===== config.mk =====
export PLATFORM = ihp-sg13g2
export DESIGN_NAME = max_unpool_streamer
export DESIGN_NICKNAME = d
export VERILOG_FILES = /design/src/rtl/bnn_pkg.sv /design/src/rtl/max_unpool_streamer_row_expand.sv /design/src/rtl/max_unpool_streamer.sv
export SDC_FILE = /design/constraint.sdc
export NUM_CORES = 1
export LEC_CHECK = 0
export ABC_AREA = 1
export BUFFER_PORTS_ARGS = -buffer_cell sg13g2_buf_4
export CAP_MARGIN = 20
export CORE_AREA = 25 25 216 219
export CTS_BUF_LIST = sg13g2_buf_8 sg13g2_buf_16
export CTS_CLUSTER_DIAMETER = 100
export DETAILED_ROUTE_END_ITERATION = 10
export DIE_AREA = 0 0 241 244
export GPL_TIMING_DRIVEN = 0
export PLACE_DENSITY = 0.83
export REMOVE_ABC_BUFFERS = 1
export SYNTH_ARGS = -nofsm -noshare
export SYNTH_HDL_FRONTEND = slang
export SYNTH_SLANG_ARGS = --single-unit

===== constraint.sdc =====
create_clock -name clk -period 1.1 [get_ports clk]
set_input_delay 0.11 -clock clk [delete_from_list [all_inputs] [get_ports clk]]
set_output_delay 0.11 -clock clk [all_outputs]
set_load 0.05 [all_outputs]

===== src/rtl/bnn_pkg.sv =====
// bnn_pkg: shared sizes and state encoding for the binary feature-map pipeline
package bnn_pkg;
  localparam int IMG_SIZE = 28;
  localparam int POOL_SIZE = 14;
  typedef enum logic {IDLE, SEND} unpool_state_t;
endpackage


===== src/rtl/max_unpool_streamer_row_expand.sv =====
// unpool_row_expand: duplicates every bit of a pooled row into two adjacent output columns
module unpool_row_expand
  import bnn_pkg::*;
#(
  parameter int N = POOL_SIZE
) (
  input  logic [N-1:0]   pooled,
  output logic [2*N-1:0] row
);
  for (genvar c = 0; c < 2 * N; c++) begin : g_col
    assign row[c] = pooled[c/2];
  end
endmodule


===== src/rtl/max_unpool_streamer.sv =====
// max_unpool_streamer: captures a pooled binary image and streams its 2x nearest-neighbour upsampling row by row
module max_unpool_streamer
  import bnn_pkg::*;
#(
  parameter int IMG_IN_SIZE  = POOL_SIZE,
  parameter int IMG_OUT_SIZE = 2 * IMG_IN_SIZE,
  parameter int ROW_IDX_W    = $clog2(IMG_OUT_SIZE)
) (
  input  logic                               clk,
  input  logic                               rst_n,
  input  logic [IMG_IN_SIZE*IMG_IN_SIZE-1:0] img_in,
  input  logic                               in_valid,
  output logic                               in_ready,
  output logic [IMG_OUT_SIZE-1:0]            out_row,
  output logic [ROW_IDX_W-1:0]               out_row_idx,
  output logic                               out_valid,
  output logic                               out_last,
  input  logic                               out_ready,
  output logic                               done
);
  localparam logic [ROW_IDX_W-1:0] LAST = ROW_IDX_W'(IMG_OUT_SIZE - 1);
  unpool_state_t state, state_n;
  logic [IMG_IN_SIZE*IMG_IN_SIZE-1:0] img, img_n;
  logic [ROW_IDX_W-1:0] row, row_n;
  logic done_n;
  logic [IMG_IN_SIZE-1:0] pooled_rows [IMG_IN_SIZE];
  logic [IMG_IN_SIZE-1:0] pooled;
  logic [IMG_OUT_SIZE-1:0] expanded;
  for (genvar r = 0; r < IMG_IN_SIZE; r++) begin : g_prow
    assign pooled_rows[r] = img[r*IMG_IN_SIZE +: IMG_IN_SIZE];
  end
  // output row r comes from pooled row r/2
  assign pooled = pooled_rows[row[ROW_IDX_W-1:1]];
  unpool_row_expand #(.N(IMG_IN_SIZE)) u_expand (
    .pooled (pooled),
    .row    (expanded)
  );
  assign in_ready    = state == IDLE;
  assign out_valid   = state == SEND;
  assign out_row     = out_valid ? expanded : '0;
  assign out_row_idx = row;
  assign out_last    = out_valid && row == LAST;
  // next-state: capture in IDLE, advance the row counter on each output handshake
  always_comb begin
    state_n = state;
    img_n   = img;
    row_n   = row;
    done_n  = 1'b0;
    if (state == IDLE && in_valid) begin
      state_n = SEND;
      img_n   = img_in;
      row_n   = '0;
    end else if (state == SEND && out_ready) begin
      state_n = out_last ? IDLE : SEND;
      row_n   = out_last ? '0 : row + 1'b1;
      done_n  = out_last;
    end
  end
  // state, image, counter and done pulse registers
  always_ff @(posedge clk) begin
    if (!rst_n) begin
      state <= IDLE;
      img   <= '0;
      row   <= '0;
      done  <= 1'b0;
    end else begin
      state <= state_n;
      img   <= img_n;
      row   <= row_n;
      done  <= done_n;
    end
  end
endmodule


* After elaboration in Yosys (flattened, before gate mapping)
Index checks and enable logic that the tools add are counted.
** Word-level totals
- Register bits :: 203
- Input port bits :: 200
** Cells by class
- $add $sub $neg :: 1
- Magnitude comparators :: 1
- Equal/unequal tests :: 1
- Multiplexer cells :: 8
- Bitwise gates (word level) :: 4
- Reductions and logical operators :: 6
** Operator list (number)
- 14-bit binary-select mux with 4-bit select :: 1
- 14-bit 2-to-1 mux :: 2
- 28-bit 2-to-1 mux :: 1
- 5-bit by 1-bit adder with 5-bit output (second input constant) :: 1
- 5-bit == test (second input constant) :: 1
- 5-bit >= comparator (second input constant) :: 1
- 5-bit 2-to-1 mux :: 1
- 4-bit NOT with 5-bit output :: 1
- 1-bit logical AND :: 3
- 1-bit 2-to-1 mux :: 3
- 1-bit NOT :: 3
- 3-bit OR reduction :: 1
- 2-bit nonzero test :: 1
- 2-bit OR reduction :: 1

* Logic depth before layout (Yosys ltp)
Gate-level depths: netlist (run 1).
- Depth in word-level cells :: 5
- Depth in mapped cells :: 11
- Gate-level depth less buffers :: 8

* Modules after synthesis
A second synthesis (run 1) with hierarchy kept.
** Second synthesis, totals
- Cells, all modules :: 1417
- Area, all modules :: 19784.2 µm²
** Modules (own cells, without submodules)
- max_unpool_streamer :: times used 1, cells each 1389, area an instance 19581.0 µm², seq. area each 9944.7 µm²
- unpool_row_expand :: times used 1, cells each 28, area an instance 203.2 µm², seq. area each 0.0 µm²

* Worst setup path before layout (run 1)
No wires, ideal clock.
- Path type :: register to output
- Start :: register state (netlist: out_valid)
- End :: output port out_row[11]
- Data arrival time :: 1473 ps
- Data required time :: 990 ps
- Setup slack :: -483 ps
- Cell stages (with the launch flop) :: 7
- Cells stage by stage :: dfrbpq_1 -> inv_1 -> nor2_1 -> buf_4 -> nand2_1 -> nand2_1 -> buf_1
** On the way
- Longest elaborated chain between the ends :: 1
** Ends and longest elaborated chain
- from (decl) :: line max_unpool_streamer.sv:22 : unpool_state_t state, state_n;
- from (signal assigned) :: line max_unpool_streamer.sv:67 : state <= state_n;
- 28-bit 2-to-1 mux :: line max_unpool_streamer.sv:40 : assign out_row = out_valid ? expanded : '0;
- to (decl) :: line max_unpool_streamer.sv:14 : output logic [IMG_OUT_SIZE-1:0] out_row,
No other way between the ends.

* Final worst setup path (run 1)
- Start :: register row[1] (netlist: out_row_idx[1])
- End :: output port out_row[20]
** On the way
- Longest elaborated chain between the ends :: 5
** Ends and longest elaborated chain
- from (decl) :: line max_unpool_streamer.sv:24 : logic [ROW_IDX_W-1:0] row, row_n;
- from (signal assigned) :: line max_unpool_streamer.sv:69 : row <= row_n;
- 4-bit NOT with 5-bit output (not written as such) :: line max_unpool_streamer.sv:33 : assign pooled = pooled_rows[row[ROW_IDX_W-1:1]];
- 14-bit binary-select mux with 4-bit select :: line max_unpool_streamer.sv:33
- 14-bit 2-to-1 mux (not written as such) (2 in series) :: line max_unpool_streamer.sv:33
- 28-bit 2-to-1 mux :: line max_unpool_streamer.sv:40
No other way between the ends. The select of a mux whose other input is x is not followed.

==> run summary, run 1 <==
The worst-case register-to-register setup slack came out at -0.30 ns. The number of design rule violations left after detail routing is 0. The leading cell type in the layout, fill and taps excluded is sg13g2_buf_4.

The clock tree from TritonCTS is built. The number of instances in the synthesized netlist came out at 1393. The number of CTS-inserted buffers is 31.

The total of max-cap violations came out at 0. The number of different library cells used by synthesis comes to 26. The endpoint required time on the critical path came out at 0.99 ns. The wire length reported by the detailed router is between 80 and 90 mm.

The average wire per standard cell came out at 41.10 µm. The maximum fanout along the worst path came out at 8. Tracing the worst setup path back leads to its startpoint at out_row_idx[1]$_SDFFE_PP0P_. The largest net degree at the start of global routing is 9. For this run the aggregate overflow at the end of global routing stands at 0.

The starting DRC count in detailed routing is 1960. The switching power of the nets is 4.388 mW. The critical path capture point type is an output port.

Summed over its instances, the top area cell type makes up 49.45% of the synthesized netlist area. The worst hold path belongs to the class in -> reg. The floorplan row count came out at 50.

The start-to-end type of the worst setup path is reg -> out. The final antenna diode count is 0. The final count of pins violating max slew came to 0. Per report_power, the sequential group accounts for 51.5% of the total. The measured slew at the worst slew-check pin is 0.4318 ns. Setup repair after global routing could not meet its margin everywhere. The hold violation count in the final report is 0. The max-fanout violation count is 0. The core region is about 0.036 mm².

The final critical delay including setup and external delays came out at ~1.8 ns. The flop and latch count out of synthesis came out at 203. The clock network is responsible for 31.7% of the overall power.

The register clock-pin slew on the reported worst setup and hold paths is about 0.030 ns. In the layout the commonest cells are sg13g2_buf_4 (212), sg13g2_tiehi (203), sg13g2_inv_1 (200). The total number of vias came out at 14970. The internal portion of the total power is 16.67 mW. The warning count from the yosys run is 1. The wire length of the first global-routing pass is 101.0 mm. The portion of the clock cycle consumed by the worst path in the final layout came out at 164.1%. Each instance of the synthesized netlist takes up on average about 14 µm². The worst ir drop on vdd came out at 0.02353 V.

The routability-driven placement congestion ratio is 0.5436. The tap cell instance count came out at 0. The vertical die dimension is 244 µm. The HPWL after detailed placement is 40.63 mm. For this design the ratio of total power to cell area is just over 600 mW/mm². The insertion delay to the later sink of the worst-skew pair came out at 0.31 ns.

Sorting the synthesized cells by area gives the leading types as sg13g2_dfrbpq_1 (49%), sg13g2_a21oi_1 (10%), sg13g2_nand2_1 (9.6%). The number of input and output port buffers inserted is about 240. The share of synthesized area occupied by flip-flops and latches is 49.45%. The run finished, with violations left. The detail-routed via count per cell came out at 6.915. The number of search-and-repair iterations in the first detailed-routing pass came out at 5.

The post-route worst setup slack came out at -0.7053 ns. The fraction of power consumed by combinational cells came out at about 17%. The die width came out at about 240 µm. The area growth from synthesis to layout is 71.39%. The initial antenna violation count came out at 0. In this run the deepest clock path goes through 3 buffers.

237 I/O pins were placed. The data arrival time of the critical path is 1.70 ns. The critical hold path startpoint is img_in[32].

The share of total power consumed by net switching is 20.84%. The post-synth design cell area is between 0.02 and 0.025 mm². The global-route usage over all layers is 15.23%. The initial core utilization came out at between 50% and 60%. The number of clock sinks came out at a little over 200.

The count of cells in the finished layout, fillers not included, comes to 2165. The highest attainable clock frequency came out at roughly 550 MHz. The share of layout cells above drive strength 1 is 27.48%. In this run the critical register-to-register path is launched from out_row_idx[2]$_SDFFE_PP0P_. The root buffer cell chosen for the clock tree is sg13g2_buf_8.

The H-tree level count is 2. The via count of the first global-routing pass is roughly 13000. The worst hold-check slack came out at between 0.008 and 0.009 ns.

The number of endpoints failing setup at the final stage came out at ~230. The worst slew margin relative to its limit is 82.78%. The final layout contains 2364 nets.

For this design the static power due to leakage is 631.4 nW. The largest total area in the synthesized netlist belongs to sg13g2_dfrbpq_1. STA classifies the critical path startpoint as a flop. The remaining antenna violation count after routing is 0. The clock arrives with 0.004795 ns of skew. The area of the die came out at 0.05880 mm².

The checks that failed: negative setup slack. The cell count after placement is 1875.
-- cell usage after synthesis (all sizes together) --
cell	instances
nor2b	15
a221oi	1
o21ai	196
nor3	3
nand2	271
xor2	1
nand3	60
nand2b	58
tiehi	1
dfrbpq	203
inv	206
buf	116
xnor2	1
nor2	37
a21oi	224
-- worst paths after layout --
path                                       to  cells after the start
setup reg to reg  out_row_idx[3]$_SDFFE_PP0P_                     11
hold / removal           img[32]$_SDFFE_PN0P_                      3
setup / recovery                  out_row[20]                     13
hold reg to reg           img[9]$_SDFFE_PN0P_                      2
-- logic make-up after synthesis --
logic type,share of synthesized area (%)
AO/OA/AOI/OAI,19.02
XOR/XNOR,0.1443
buffers and inverters,13.90
flip-flops,49.45
other,0.03608
AND/OR/NAND/NOR,17.46
-- registers in the layout (all words and copies together), names as in the netlist --
| register | count |
|---|---|
| done | 1 |
| out_row_idx | 5 |
| out_valid | 1 |
| img | 196 |
-- layout make-up --
type / instances / area (µm²)
Fill cell: 484 / 1544
Sequential cell: 203 / 9952
Multi-Input combinational cell: 867 / 7925
Timing Repair Buffer: 652 / 12500
Inverter: 206 / 1185
Clock buffer: 34 / 1433
Tie cell: 203 / 1473
-- per-layer routing --
layer | GRT usage, % | vias up | part of all wire [%] | routed length [µm]
Metal2 | 40.61 | 7168 | 45 | 40210
Metal5 | 0 | - | 0.35 | 308
Metal1 | - | 5934 | - | -
Metal4 | 3.159 | 63 | 19 | 16700
Metal3 | 19.94 | 1805 | 36 | 31770
-- power groups by stage --
stage | Combinational [mW] | Sequential, mW | Clock, mW
after global placement | 1.55 | 10.8 | 0
after global routing | 3.65 | 10.9 | 6.80
after detailed placement | 1.62 | 10.8 | 0
final | 3.53 | 10.9 | 6.68
after CTS | 2.62 | 10.8 | 6.34
after floorplan | 0.832 | 10.8 | 0
-- metrics by stage --
step | cell area [µm²] | total power [mW] | setup slack, ns | setup TNS, ns | utilization, %
after floorplan | 19940 | 11.65 | -4.203 | -641.25 | -
after global placement | 23360 | 12.38 | -6.327 | -950.36 | 64.87
after detailed placement | 24530 | 12.47 | -1.168 | -99.97 | 68.10
after CTS | 32120 | 19.74 | -0.5375 | -24.72 | 89.19
after global routing | 34470 | 21.30 | -0.7663 | -56.74 | 95.71
final | 34470 | 21.06 | -0.7053 | -46.28 | 95.71
-- timing repair --
item | in CTS | in global routing
hold buffers | 134 | 5
endpoints found under the hold margin | 135 | 5
pin swaps | 57 | 88
resized for setup | 465 | 220
setup buffers | 47 | 91
endpoints found under the setup margin | 222 | 205
-- critical path: stages, from the launching register on --
cell	delay [ns]
sg13g2_dfrbpq_2	0.23
sg13g2_buf_8	0.10
sg13g2_buf_16	0.07
sg13g2_inv_8	0.03
sg13g2_buf_16	0.07
sg13g2_buf_16	0.08
sg13g2_buf_16	0.08
sg13g2_nand2_1	0.09
sg13g2_a21oi_2	0.11
sg13g2_nor2_2	0.12
sg13g2_nand2_1	0.08
sg13g2_nand2_1	0.07
sg13g2_nand2_2	0.14
sg13g2_buf_8	0.13
No activity file was read; power rests on OpenSTA's default activity.
==> run 2: changes to the inputs <==
ABC_AREA = unset   (was 1)
CORE_AREA = 25 25 213 216   (was 25 25 216 219)
DIE_AREA = 0 0 238 241   (was 0 0 241 244)
PLACE_DENSITY = 0.84   (was 0.83)
==> run 2 against run 1 <==
  * The flow now stops in global routing (5_1_grt)
  * Synthesized cell count shrank 20%
  * Synthesized area down 2.8%
==> run summary, run 2 <==
Once global-route timing repair stopped, the endpoint with the least setup slack was out_row[22]. The H-tree level count is 2 (unchanged). The post-synth design cell area is 0.01954 mm² (-2.8%). The vertical die dimension came to 241 µm (-1.2%).

The cell count after placement is 1600 (-15%). The flow did not finish. The cell chosen for the clock root is sg13g2_buf_8. The synthesized design spends more area on one cell type than any other, namely sg13g2_dfrbpq_1. The warning count from the yosys run came out at 1 (unchanged). The share of synthesized area occupied by flip-flops and latches was 50.89% (+1.4 points). The flop and latch count out of synthesis is 203 (unchanged). The largest net degree at the start of global routing is 9. The count of unique library cells instantiated by Yosys is 31 (+19%). The clock tree buffer depth is 3 (unchanged). The first error in the log reads "[ERROR DPL-0038] Utilization greater than 100%, impossible to legalize".

The kind of pin the worst path terminates on is a primary output. The floorplan row count came out at 50 (unchanged). The number of CTS-inserted buffers is 31 (unchanged). The share of the synthesized area in the top cell type is 50.89% (+1.4 points). Counting instances in the post-synthesis netlist gives the leading cell types as sg13g2_o21ai_1 (208), sg13g2_dfrbpq_1 (203), sg13g2_nand2_1 (200), sg13g2_a21oi_1 (199), sg13g2_buf_1 (54). The initial core utilization is 55.23% (-0.61 points). The run ended at global routing (5_1_grt). After synthesis, the cell types taking the most area are sg13g2_dfrbpq_1 (51%), sg13g2_o21ai_1 (9.7%), sg13g2_a21oi_1 (9.2%).

The number of clock sinks came out at 203 (unchanged). The detailed placer's ending HPWL came out at 40.16 mm (-1.2%). The average cell area after synthesis is 17.57 µm² (+22%).

The number of input and output port buffers inserted was 236 (unchanged). The most used flip-flop cell after synthesis is sg13g2_dfrbpq_1. The die width is 238 µm (-1.2%).

The total placed instance area is 0.02414 mm² (-1.6%). In the post-synthesis netlist, the cell with the most instances is sg13g2_o21ai_1. The number of instances in the synthesized netlist is 1112 (-20%). The routability-driven placement congestion ratio came to 0.5383 (-0.97%). The boundary pin count was 237 (unchanged).
==> run 2: changes by cell type after synthesis, moves of 11 or more <==
| cell | previous run | this run |
|---|---|---|
| sg13g2_a221oi_1 | 1 | 24 |
| sg13g2_mux2_1 | 0 | 29 |
| sg13g2_mux4_1 | 0 | 28 |
| sg13g2_a22oi_1 | 0 | 14 |
| sg13g2_nand2_1 | 267 | 200 |
| sg13g2_inv_1 | 201 | 2 |
| sg13g2_and2_1 | 0 | 11 |
| sg13g2_a21oi_1 | 224 | 199 |
| sg13g2_buf_1 | 19 | 54 |
| sg13g2_nor2_1 | 33 | 7 |
| sg13g2_nand2b_1 | 57 | 14 |
| sg13g2_o21ai_1 | 196 | 208 |
| sg13g2_nand3_1 | 60 | 6 |
==> run 2: logic make-up after synthesis <==
kind of cell    count (synthesis)  synth area share [%]
mux                            57                 8.152
xor+xnor                        5                0.3714
buf+inv                       134                 8.310
other cells                     1               0.03714
simple gates                  267                 10.78
compound gates                445                 21.46
flops                         203                 50.89
==> run 2: stage by stage <==
stage | worst slack, ns | util [%]
CTS | -0.5749 | 90.55
detailed placement | -1.212 | 68.23
global placement | -9.519 | 64.54
floorplan | -5.757 | -
==> run 2: timing repair <==
action	4_1_cts
setup buffers	47
pin swaps	78
gates cloned	0
hold buffers	198
setup endpoints to repair	237
gates resized for setup	438
endpoints found under the hold margin	200
==> run 3: changes to the inputs <==
CORE_AREA = 25 25 248 251   (was 25 25 213 216)
CTS_BUF_LIST = unset   (was sg13g2_buf_8 sg13g2_buf_16)
CTS_CLUSTER_DIAMETER = unset   (was 100)
DIE_AREA = 0 0 273 276   (was 0 0 238 241)
PLACE_DENSITY = unset   (was 0.84)
PLACE_DENSITY_LB_ADDON = 0.15   (was unset)
==> run 3 against run 2 <==
  * The flow now finishes, with violations (negative setup slack)
  * Synthesized area unchanged
  * Synthesized cell count stayed put
==> run summary, run 3 <==
The areal power density over the cells is ~590 mW/mm². The post-layout total power is between 15 and 20 mW. Entering global routing, the biggest net connects 9 pins.

The setup path with the least slack is of type reg -> out. The clock tree buffer depth is 3 (unchanged). The final core utilization is 67.30%. TritonCTS built the clock tree. The number of instances in the synthesized netlist came out at 1112 (unchanged).

The delay contributed by the slowest stage of the critical path is 0.26 ns. The critical path capture point type is an output port. The core area is about 0.050 mm². The wire length of the first global-routing pass is 83.64 mm.

The total internal power is around 16 mW. The boundary pin count came out at 237 (unchanged). Timing would allow up to 603.6 MHz. The remaining antenna violation count after routing is 0. The detailed placer's ending HPWL is 41.01 mm (+2.1%).

The flop and latch count out of synthesis came out at 203 (unchanged). The worst hold path cell count is 4. The worst path in the final design needs a cycle of ~1.7 ns, including I/O delays and setup. The die width came out at 273 µm (+15%). The initial core utilization is 39.43% (-16 points).

The vertical die dimension is 276 µm (+15%). The logic depth of the worst register-to-register path came out at 13. The total congestion overflow came out at 0. The post-synth design cell area came to 0.01954 mm² (unchanged).

The floorplan row count is 59 (+18%). The max-fanout violation count came out at 0. The hold violation count in the final report was 0.

The largest total area in the synthesized netlist belongs to sg13g2_dfrbpq_1. The worst slew margin relative to its limit is 88.66%. In the post-synthesis netlist, the cell with the most instances is sg13g2_o21ai_1.

The routed layout has 10570 vias. The worst-case clock skew is 0.005829 ns. Of the total power, the share spent switching nets is approximately 18%. For this design, the slowest cell found on the critical path is sg13g2_dfrbpq_2.

The kind of cell with the highest combined delay along the critical path is buffers and inverters. Using the TritonRoute via totals, the vias-per-cell ratio works out to 5.611. The final count of pins violating max slew is 0. The clock network fraction of design power came out at 32.3%. The finished layout holds approximately 1900 standard cells, fillers aside.

The worst setup path is launched from a flop. The H-tree level count is 2 (unchanged). For the pin with the worst max-slew slack, the measured transition is between 0.2 and 0.3 ns. Wires add up to 57.39 mm.

The average cell area after synthesis came out at 17.57 µm² (unchanged). The final antenna diode count came out at 0. The tightest min-delay check is of the in -> reg type. The number of search-and-repair iterations in the first detailed-routing pass is 6. The flip-flop count of the largest register after layout came out at 196. The post-route worst setup slack is -0.5568 ns.

Setup repair after global routing could not meet its margin everywhere. Setup violations remaining at the end of the flow were counted as 227. Walking the worst path, the cells encountered are buf_8 -> buf_8 -> mux4_1 -> nand2b_1 -> o21ai_1 -> a221oi_1 -> buf_4. The area growth from synthesis to layout is 70.70%. On the final layout, the worst hold slack is 0.2333 ns. The via count of the first global-routing pass is 11330. img holds more flip-flops than any other register. The starting DRC count in detailed routing came out at 534. After detailed routing, the number of remaining DRC violations is 0. The register clock-pin slew on the reported worst setup and hold paths came out at 0.03 ns.

The share of layout cells above drive strength 1 came out at approximately 37%. The share of the synthesized area in the top cell type is 50.89% (unchanged). The data arrival time of the critical path is approximately 1.6 ns. After detailed routing, the Metal3 layer carries 25.44 mm of wire. The critical path runs through a total of 7 cells. The maximum fanout along the worst path came out at 6. The number of CTS-inserted buffers is 31 (unchanged).

The number of input and output port buffers inserted is 236 (unchanged). The top cell types in the final layout, fill and taps aside, are sg13g2_buf_4 (222), sg13g2_o21ai_1 (208), sg13g2_tiehi (203). The routability-driven placement congestion ratio was 0.5314 (-1.3%). The initial antenna violation count is 0.

Sorting the synthesized cells by how often they occur yields sg13g2_o21ai_1 (208), sg13g2_dfrbpq_1 (203), sg13g2_nand2_1 (200), sg13g2_a21oi_1 (199), sg13g2_buf_1 (54). The portion of total power attributed to sequential cells is 53.7%. The library cell used most frequently in the layout, excluding fill and tap cells, is sg13g2_buf_4. After synthesis, the cell types taking the most area are sg13g2_dfrbpq_1 (51%), sg13g2_o21ai_1 (9.7%), sg13g2_a21oi_1 (9.2%). The number of clock sinks came out at 203 (unchanged). The fraction of power consumed by combinational cells is 14.1%. The switching power of the nets is 3.518 mW. The count of buffer and inverter cells on the critical path is 3.

The cell that appears most often on the critical path is sg13g2_buf_8. The average wire per standard cell is 30.46 µm. In the synthesized netlist the dominant register cell turns out to be sg13g2_dfrbpq_1. The run finished, with violations left. The tap cell instance count is 0. The cell chosen for the clock root is sg13g2_buf_8.

The warning count from the yosys run is 1 (unchanged). The count of unique library cells instantiated by Yosys is 31 (unchanged). The worst ir drop on vdd came out at approximately 0.023 V. The area of the die came out at 0.07535 mm².

The total of max-cap violations is 0. The amount of wire on Metal4 after detailed routing came out at 1.331 mm. After the last flow step, the layout net total stands at 2083. The wire length on Metal2 is 30.62 mm. The share of synthesized area occupied by flip-flops and latches was 50.89% (unchanged). At the worst endpoint, the required time is 0.99 ns. The cell count after placement is 1597 (-0.19%). The checks that failed: negative setup slack. For this design the static power due to leakage is 1392 nW.

The insertion delay to the later sink of the worst-skew pair is 0.30 ns. The portion of the clock cycle consumed by the worst path in the final layout is 150.6%. The global-route usage over all layers is 9.567%.
run 3: what timing repair did:
action                     CTS  global route
setup buffers               35            25
cloned                       0             0
hold buffers               198             0
hold endpoints to repair   200             0
resized for setup          303           321
pin swaps                   32           103
setup endpoints to repair  235           171
run 3: cell type report:
cell class,count,area (µm²)
timing repair buffer,666,11290
multi-input combinational,774,9166
sequential,203,9950
inverter,4,38.10
tie,203,1473
fill,2211,16210
clock buffer,34,1433
run 3: worst reg2reg max path: stages, from the launching register on:
cell	delay [ns]
sg13g2_dfrbpq_2	0.19
sg13g2_buf_8	0.08
sg13g2_buf_8	0.07
sg13g2_buf_8	0.07
sg13g2_buf_16	0.07
sg13g2_buf_16	0.07
sg13g2_nor2_2	0.07
sg13g2_buf_2	0.10
sg13g2_buf_8	0.09
sg13g2_buf_16	0.08
sg13g2_buf_16	0.07
sg13g2_buf_16	0.07
sg13g2_nand2_2	0.06
sg13g2_a21oi_2	0.09
run 3: power groups by stage:
stage | sequential (mW) | clock, mW | combinational [mW]
final | 10.6 | 6.37 | 2.78
after global routing | 10.6 | 6.71 | 2.96
after CTS | 10.6 | 6.43 | 2.30
after detailed placement | 10.7 | 0 | 1.50
after global placement | 10.8 | 0 | 1.63
after floorplan | 10.7 | 0 | 0.831
run 3: kinds of logic after synthesis:
family          share of synthesized area (%)
xor+xnor                               0.3714
flops                                   50.89
buf+inv                                 8.310
simple gates                            10.78
mux                                     8.152
compound gates                          21.46
other cells                           0.03714
run 3: final timing paths:
kind                                              end  slack, ns                   startpoint
worst max-delay path                       out_row[8]      -0.56  out_row_idx[1]$_SDFFE_PP0P_
worst max register to register   img[68]$_SDFFE_PN0P_      -0.22       out_valid$_SDFFE_PN0P_
worst min register to register  img[181]$_SDFFE_PN0P_       0.30        img[181]$_SDFFE_PN0P_
worst min-delay path            img[181]$_SDFFE_PN0P_       0.23                        rst_n
run 3: metal layers:
layer / GRT usage, % / vias to the layer above / share of wire (%)
Metal1: - / 5472 / -
Metal2: 23.10 / 4947 / 53
Metal3: 15.65 / 153 / 44
Metal4: 0.2092 / 0 / 2.3
Metal5: 0 / - / 0
run 3: metrics by stage:
stage / setup WS [ns] / area (µm²) / setup TNS, ns
2_1_floorplan: -5.757 / 19410 / -1251.59
3_3_place_gp: -10.48 / 22830 / -2218.68
3_5_place_dp: -1.057 / 24120 / -135.49
4_1_cts: -0.6076 / 31070 / -16.64
5_1_grt: -0.6843 / 33360 / -54.56
6_report: -0.5568 / 33360 / -38.86
==> run 4: changes to the inputs <==
CORE_AREA = 25 25 237 261   (was 25 25 248 251)
DIE_AREA = 0 0 262 286   (was 0 0 273 276)
==> run 4 against run 3 <==
  * The flow still finishes with violations (negative setup slack)
  * Clock-buffer cell count unchanged
  * Die area decreased by 0.55%
  * Largest cell class unchanged
  * Critical endpoint is now out_row[13]
  * Global-route usage up 0.19 points
  * Register-to-register slack gained 0.09 ns
  * Final area is 0.27% lower
  * Sequential share of layout area increased by 0.085 points
  * Clock skew is 0.0045 ns higher
  * Clock power rose by 1%
  * Worst setup slack gained 0.0018 ns
  * Highest routed layer is now Metal5
  * Critical path depth is 3 higher
==> run summary, run 4 (same netlist as run 3, synthesis figures left out) <==
The tap cell instance count is 0 (unchanged). The number of endpoints failing setup at the final stage came out at 225 (-0.88%). The number of search-and-repair iterations in the first detailed-routing pass was 4 (-2). The share of layout cells above drive strength 1 is 34.17% (-2.3 points). The worst hold path cell count came to 4 (unchanged).

The clock network fraction of design power came out at 32.5% (+0.2 points). In this run the critical register-to-register path is launched from out_valid$_SDFFE_PN0P_. The post-route worst setup slack was -0.5550 ns (+0.001780 ns). Walking the worst path, the cells encountered are buf_8 -> buf_16 -> buf_4 -> buf_8 -> mux4_1 -> nand2b_1 -> o21ai_1 -> a221oi_1 -> buf_2 -> buf_8. The checks that failed: negative setup slack.

The data arrival time of the critical path is 1.54 ns (about the same). The portion of total power attributed to sequential cells is 53.5% (-0.2 points). The register clock-pin slew on the reported worst setup and hold paths is 0.03 ns (about the same). The cell with the biggest individual delay on the critical path is sg13g2_dfrbpq_2. The initial core utilization is 39.48% (+0.053 points). The delay contributed by the slowest stage of the critical path is 0.20 ns (-0.06 ns). The via count of the first global-routing pass is 11050 (-2.5%). The number of CTS-inserted buffers is 31 (unchanged). The die width was 262 µm (-4.0%). The total number of vias came out at 10670 (+0.95%). In this run the worst setup path begins at out_row_idx[1]$_SDFFE_PP0P_. The area growth from synthesis to layout came out at 70.24%. The number of clock sinks came out at 203 (unchanged).

The worst slew margin relative to its limit is 89.03% (+0.38 points). The Metal4 track utilization from global routing is 0.1451% (-0.064 points). The worst setup path is captured at an output port. The critical path in this run is classified as reg -> out. The routability-driven placement congestion ratio came out at 0.5256 (-1.1%). The maximum fanout along the worst path is 6 (unchanged). The standby leakage power is 1382 nW (-0.71%). The sum of negative setup slack came out at -27.61 ns (+11.25 ns). The min-delay analysis places its worst path in the category in -> reg. The final net count is 2104 (+1.0%). The fraction of Metal2 tracks used by global routing came out at 24.65% (+1.5 points). Broken down by cell family, the worst path's largest delay share belongs to buffers and inverters. The total internal power was 16.21 mW (about the same). The boundary pin count came out at 237 (unchanged).

The remaining antenna violation count after routing came out at 0 (unchanged). The flow ran to the end, but the final reports show violations. The total of max-cap violations came out at 0 (unchanged). The library cell used most frequently in the layout, excluding fill and tap cells, is sg13g2_buf_4. The vertical die dimension is 286 µm (+3.6%). The total congestion overflow is 0 (unchanged). The core area came out at 0.04950 mm² (-0.14%). The hold violation count in the final report came out at 0 (unchanged). The switching power of the nets came out at 3.571 mW (+1.5%). The endpoint required time on the critical path came out at 0.99 ns (about the same). Setup repair after global routing could not meet its margin everywhere. The global-route usage over all layers came out at 9.755% (+0.19 points). Counting stages on the worst path, the most repeated cell is sg13g2_buf_8. The portion of the clock cycle consumed by the worst path in the final layout came out at 150.5% (-0.16 points). The root buffer cell chosen for the clock tree is sg13g2_buf_8.

The worst setup path is launched from a flop. The highest attainable clock frequency came to 604.2 MHz (+0.11%). The wire length reported by the detailed router is 58.20 mm (+1.4%). The insertion delay to the later sink of the worst-skew pair came out at 0.31 ns (about the same). In the layout the commonest cells are sg13g2_buf_4 (224), sg13g2_o21ai_1 (208), sg13g2_tiehi (203). The average wire per standard cell came out at 30.55 µm (+0.30%).

The max-fanout violation count is 0 (unchanged). The floorplan row count is 62 (+5.1%). The count of buffer and inverter cells on the critical path came out at 6 (+3).

The number of input and output port buffers inserted was 236 (unchanged). The measured slew at the worst slew-check pin is 0.2750 ns (-0.009448 ns). The final antenna diode count came out at 0 (unchanged). The worst-case clock skew came to 0.01030 ns (+0.004467 ns). The flip-flop count of the largest register after layout is 196 (unchanged).

The path with the worst hold slack has its endpoint at img[171]$_SDFFE_PN0P_. The logic depth of the worst register-to-register path was 12 (-1). The Metal3 routing resource usage after global routing is 15.16% (-0.49 points). The initial antenna violation count is 0 (unchanged). Metal2 is the most crowded layer. The worst-case register-to-register setup slack came out at -0.13 ns (+0.09 ns). The starting DRC count in detailed routing is 530 (-0.75%). The final count of pins violating max slew is 0 (unchanged). The register ranked first by flip-flop count is img. The setup slack after placement came out at -1.267 ns (-0.2102 ns). The worst ir drop on vdd is 0.01406 V (-38%). The critical hold path startpoint is rst_n. TritonCTS built the clock tree. The H-tree level count is 2 (unchanged). The final critical delay including setup and external delays was 1.655 ns (-0.001780 ns).

In this run the critical register-to-register path is captured at img[36]$_SDFFE_PN0P_. The detail-routed via count per cell came to 5.602 (-0.17%). The share of total power consumed by net switching was 18.05% (+0.23 points). The largest net degree at the start of global routing is 9 (unchanged). The area of the die is 0.07493 mm² (-0.55%). The fraction of power consumed by combinational cells came out at 13.9% (-0.2 points). The clock tree buffer depth is 3 (unchanged). The wire length of the first global-routing pass came out at 83.87 mm (+0.27%).

The areal power density over the cells is 594.7 mW/mm² (+0.46%). The number of design rule violations left after detail routing came to 0 (unchanged). The detailed placer's ending HPWL is 40.65 mm (-0.89%).
-- run 4: changes by cell type in the layout (fill, tap and decap cells not counted), moves of 7 or more --
cell	previous run	this run
sg13g2_buf_16	84	77
sg13g2_a21oi_2	126	102
sg13g2_a21oi_1	73	97
sg13g2_buf_1	95	113
sg13g2_buf_8	59	72
sg13g2_nand2_2	139	123
sg13g2_nand2_1	61	77
-- run 4: worst register-to-register path: cells and delay by family, from the launching register on --
kind,cells,stage delay (ns)
buffers and inverters,9,0.68
AND/OR/NAND/NOR,2,0.13
flip-flops,1,0.20
AO/OA/AOI/OAI,1,0.08
-- run 4: how the worst max path moves through the flow --
stage | end | slack, ns | depth (start not counted)
after CTS | out_row[15] | -0.60 | 9
after detailed placement | out_row[7] | -1.27 | 9
final | out_row[13] | -0.55 | 10
after floorplan | out_row_idx[2]$_SDFFE_PP0P_ | -5.76 | 3
after global placement | img[45]$_SDFFE_PN0P_ | -10.65 | 3
after global routing | out_row[27] | -0.65 | 9
-- run 4: area by class of cell --
| type | count | area (µm²) |
|---|---|---|
| inverters | 4 | 38.10 |
| multi-input cells | 774 | 8972 |
| tie cells | 203 | 1473 |
| clock buffers | 34 | 1433 |
| repair buffers | 687 | 11400 |
| fillers | 2253 | 16230 |
| flip-flops and latches | 203 | 9952 |
-- run 4: per-stage QoR --
stage | hold WS, ns | total power, mW | utilization (%) | instance area (µm²) | std cells
after floorplan | 0.1965 | 11.54 | - | 19410 | 1184
after global placement | 0.2808 | 12.42 | 46.13 | 22830 | 1420
after detailed placement | 0.2832 | 12.17 | 48.70 | 24100 | 1595
after CTS | 0.1940 | 19.49 | 63.75 | 31550 | 1872
after global routing | 0.2063 | 20.30 | 67.21 | 33270 | 1905
final | 0.1900 | 19.78 | 67.21 | 33270 | 1905
-- run 4: per-layer routing --
layer | wire (µm) | share of wire, %
Metal5 | 181 | 0.31
Metal4 | 942 | 1.6
Metal3 | 25110 | 43
Metal2 | 31970 | 55
-- run 4: what timing repair did --
action,in CTS,in global routing
cloned,0,0
resized for setup,351,237
setup endpoints to repair,237,179
setup buffers,50,41
hold buffers,198,0
hold endpoints to repair,200,0
pin swaps,24,79
-- run 4: power groups by stage --
| stage | sequential (mW) | combinational [mW] | clock [mW] |
|---|---|---|---|
| global placement | 10.8 | 1.64 | 0 |
| detailed placement | 10.7 | 1.50 | 0 |
| floorplan | 10.7 | 0.831 | 0 |
| global route | 10.6 | 2.93 | 6.75 |
| finish | 10.6 | 2.76 | 6.44 |
| CTS | 10.6 | 2.43 | 6.48 |
